$ cat src/rtl/bcd_string_tx.sv
// bcd_string_tx: latches a packed BCD word and streams it as ASCII bytes over valid/ready, MSD first, optional CR+LF.
// Define BCD_STRING_TX_LZ_BLANK_EN to send leading zeros as spaces.
module bcd_string_tx #(
  parameter int NDIGITS  = 4,
  parameter int SEND_EOL = 1
) (
  input  logic                   clk,
  input  logic                   rst_n,
  input  logic                   start,
  input  logic [4*NDIGITS-1:0]   bcd,
  output logic                   busy,
  output logic [7:0]             tx_data,
  output logic                   tx_valid,
  input  logic                   tx_ready,
  output logic                   done
);
  localparam int IW = NDIGITS > 1 ? $clog2(NDIGITS) : 1;
  typedef enum logic [2:0] {IDLE, DIGIT, CR, LF, DONE} state_t;
  state_t state;
  logic [4*NDIGITS-1:0] shadow;
  logic [IW-1:0] idx, nxt_idx;
  logic [3:0] msd, nxt_dig;
  logic [7:0] msd_chr, nxt_chr;
  logic hs;
  function automatic logic [7:0] asc(input logic [3:0] d);
    return d > 4'd9 ? 8'h3F : {4'h3, d};
  endfunction
  assign hs      = tx_valid && tx_ready;
  assign nxt_idx = idx - 1'b1;
  assign msd     = bcd[4*NDIGITS-1 -: 4];
  assign nxt_dig = shadow[4*nxt_idx +: 4];
`ifdef BCD_STRING_TX_LZ_BLANK_EN
  // lz: every digit sent so far in this frame was a zero
  logic lz;
  assign msd_chr = (NDIGITS > 1 && msd == 4'd0) ? 8'h20 : asc(msd);
  assign nxt_chr = (lz && nxt_idx != '0 && nxt_dig == 4'd0) ? 8'h20 : asc(nxt_dig);
  always_ff @(posedge clk or negedge rst_n)
    if (!rst_n) lz <= 1'b0;
    else if (state == IDLE && start) lz <= msd == 4'd0;
    else if (state == DIGIT && hs && idx != '0) lz <= lz && nxt_dig == 4'd0;
`else
  assign msd_chr = asc(msd);
  assign nxt_chr = asc(nxt_dig);
`endif
  always_ff @(posedge clk or negedge rst_n) begin
    if (!rst_n) begin
      state    <= IDLE;
      shadow   <= '0;
      idx      <= '0;
      busy     <= 1'b0;
      tx_valid <= 1'b0;
      tx_data  <= 8'h00;
      done     <= 1'b0;
    end else begin
      case (state)
        IDLE: if (start) begin
          shadow   <= bcd;
          idx      <= IW'(NDIGITS - 1);
          busy     <= 1'b1;
          tx_valid <= 1'b1;
          tx_data  <= msd_chr;
          state    <= DIGIT;
        end
        DIGIT: if (hs) begin
          if (idx != '0) begin
            idx     <= nxt_idx;
            tx_data <= nxt_chr;
          end else if (SEND_EOL != 0) begin
            tx_data <= 8'h0D;
            state   <= CR;
          end else begin
            tx_valid <= 1'b0;
            tx_data  <= 8'h00;
            done     <= 1'b1;
            state    <= DONE;
          end
        end
        CR: if (hs) begin
          tx_data <= 8'h0A;
          state   <= LF;
        end
        LF: if (hs) begin
          tx_valid <= 1'b0;
          tx_data  <= 8'h00;
          done     <= 1'b1;
          state    <= DONE;
        end
        DONE: begin
          done  <= 1'b0;
          busy  <= 1'b0;
          state <= IDLE;
        end
        default: state <= IDLE;
      endcase
    end
  end
endmodule

$ cat config.mk
export PLATFORM = ihp-sg13g2
export DESIGN_NAME = bcd_string_tx
export DESIGN_NICKNAME = d
export VERILOG_FILES = /design/src/rtl/bcd_string_tx.sv
export SDC_FILE = /design/constraint.sdc
export NUM_CORES = 1
export LEC_CHECK = 0
export ABC_AREA = 1
export BUFFER_PORTS_ARGS = -buffer_cell sg13g2_buf_2
export CAP_MARGIN = 40
export CORE_UTILIZATION = 35
export DETAILED_ROUTE_END_ITERATION = 8
export PLACE_DENSITY_LB_ADDON = 0.2
export SLEW_MARGIN = 10
export SYNTH_ARGS = -nofsm -noshare
export SYNTH_HDL_FRONTEND = slang
export SYNTH_SLANG_ARGS = --single-unit
$ cat constraint.sdc
create_clock -name clk -period 1.2 [get_ports clk]
set_input_delay 0.24 -clock clk [delete_from_list [all_inputs] [get_ports clk]]
set_output_delay 0.24 -clock clk [all_outputs]
set_load 0.02 [all_outputs]
==> results.ini <==
[sta]
finClkSkew_ns = 0.00366
setup_tns_ns = 0
drv_fanout = 0
hold_slack_ns = 0.231
max_freq_ghz = 0.931
hold_violations = 0
rsz0062_at_grt = no
finalCritPeriodShare = 0.896
slew_headroom = 0.911
fin_crit_ns = 1.07
setup_viol = 0
postLayoutSetupSlackWorst_ns = 0.125
worst_slew_pin_slew_ns = 0.223
slew_violations = 0

[drt]
vias = 1112
antenna_left = 0
drcViolationCount = 0
drtPass1Iterations = 4
drt-initial-drc-count = 39
wl_um = 4470
wl_per_cell_um = 22.8
avgViaCountPerCell = 5.67

[pwr]
switching_share = 0.307
power.switching_w = 0.00121
pwr-share-clk = 0.086
p_comb_frac = 0.373
p_int_w = 0.00273
p_leak_nw = 270
p_per_area_mw_per_mm2 = 1360
peakVddDrop_uv = 11900
p_seq_frac = 0.541

[yosys]
yosysUniqueCellTypes = 21
post_synth.cell_area_avg_um2 = 16.2
yosys_warnings = 1
ys_seq_area_frac = 0.545
synth_area_mm2 = 0.00251
netlist_instances = 155
synth_seq_cells = 28

[floorplan]
tapcell.inserted = 0
fp.dieW_um = 120
num_io_pins = 31
fp-row-count = 22
core_area_mm2 = 0.00703
fp.dieArea_mm2 = 0.0143
start_util = 0.358
die_h_um = 120

[placement]
gp_congestion = 0.459
pre_cts_slack_ns = 0.0728
place_area_mm2 = 0.00281
post-dp-hpwl_um = 3600
io_buffers = 28

[clock_tree]
tritoncts.num_buffers = 5
cts_tree = done
clock-sinks = 28
cts_max_path_buffers = 2
cts_hold_buffers = 0
clockRootBuffer = buf_4
h-tree-depth = 2
insertion_delay_ns = 0.20
path_clk_slew_ns = 0.05

[final_layout]
nFillCells = 448
final_util = 0.412
design_area_mm2 = 0.00290
final_cell_mix = nand2_1 (29), buf_2 (29), dfrbpq_1 (26)
nets = 218
n_antenna_cell = 0
syn2layout_area_growth_pct = 15.2
drive_gt1_frac = 0.219

[worst_setup_path]
crit_type = reg2reg
worstPathMaxFanout = 7
start_kind = register
reg2reg_depth = 9
cp-end-kind = register
crit_arrival_ns = 1.14
required_ns = 1.27

[min_path]
min_path_type = in2reg
hold_depth = 2

[global_route]
antenna_found_initial = 0
track_usage = 0.0461
grt_pass1_vias = 1270
grt_max_degree = 9
overflow = 0
grt_pass1_wl_um = 7370

[status]
status = complete, no violations

[flow_run]
drv_cap = 0

## synthesized netlist by cell type (all sizes together)
cell type  count  area [um^2]
nand3b         1         12.7
buf            7         65.3
a21o           1         12.7
inv           19          111
nor2          17          131
nand3          9         81.6
a22oi          2         21.7
tielo          1         7.26
nand2         31          232
o21ai         13          118
mux2          12          218
nor3           1         9.07
a21oi          8         72.6
a221oi         1         14.5
dfrbpq        28         1370
nor2b          4         36.3
## power groups by stage
stage	combinational, W	clock (W)	sequential [W]
final	0.00147	0.000341	0.00213
after global routing	0.00167	0.000389	0.00218
after CTS	0.00145	0.000353	0.00213
after detailed placement	0.00144	0	0.00215
after global placement	0.00144	0	0.00215
after floorplan	0.00102	0	0.00215
## kinds of logic after synthesis
family                 Yosys count  synth area share
AND/OR/NAND/NOR                 63             0.200
flip-flops                      28             0.545
buffers and inverters           26            0.0700
AO/OA/AOI/OAI                   25            0.0952
multiplexers                    12            0.0866
other                            1           0.00289
## registers in the layout, indices dropped and copies added, names as in the netlist
signal and count:
done 1, tx_valid 1, tx_data 5, busy 1
state 3, idx 2, shadow 15
## cell type report
type                    count  area (um^2)  share of cell area
multi-input cells         100          960               0.331
flip-flops and latches     28         1380               0.475
clock buffers               5         72.6              0.0250
repair buffers             42          365               0.126
tie cells                   2         14.5             0.00501
inverters                  19          111              0.0382
## per-stage QoR
step | instances | total power, W
CTS | 195 | 0.00394
global placement | 190 | 0.00358
finish | 196 | 0.00394
detailed placement | 190 | 0.00359
global route | 196 | 0.00423
floorplan | 156 | 0.00317
## timing repair
item	4_1_cts	5_1_grt
gates resized for setup	0	2
endpoints found under the setup margin	0	6
endpoints found under the hold margin	0	0
setup buffers	0	1
## layer usage
metal / global-route usage / routed length, um / up-vias
Metal1: - / - / 608
Metal3: 0.0742 / 2000 / 7
Metal2: 0.115 / 2400 / 497
Metal5: 0 / 0 / -
Metal4: 0 / 75 / 0
## path summary, 6_finish.rpt
path                               to  slack, ns       start
setup / recovery               idx[1]       0.13    state[1]
min in group asynchronous   shadow[2]       0.29       rst_n
hold reg to reg            tx_data[1]       0.30  tx_data[1]
setup reg to reg               idx[1]       0.13    state[1]
max in group asynchronous   shadow[0]       0.61       rst_n
hold / removal              shadow[5]       0.23      bcd[5]
## critical path, cell delays in order, from the launching register on
cell	delay (ns)
dfrbpq_1	0.23
inv_1	0.05
nor2_1	0.15
nand2_1	0.08
nand3_1	0.08
nor2_2	0.08
o21ai_1	0.06
buf_4	0.13
nand2_1	0.05
o21ai_1	0.04
Power figures use the tool's default switching activity.
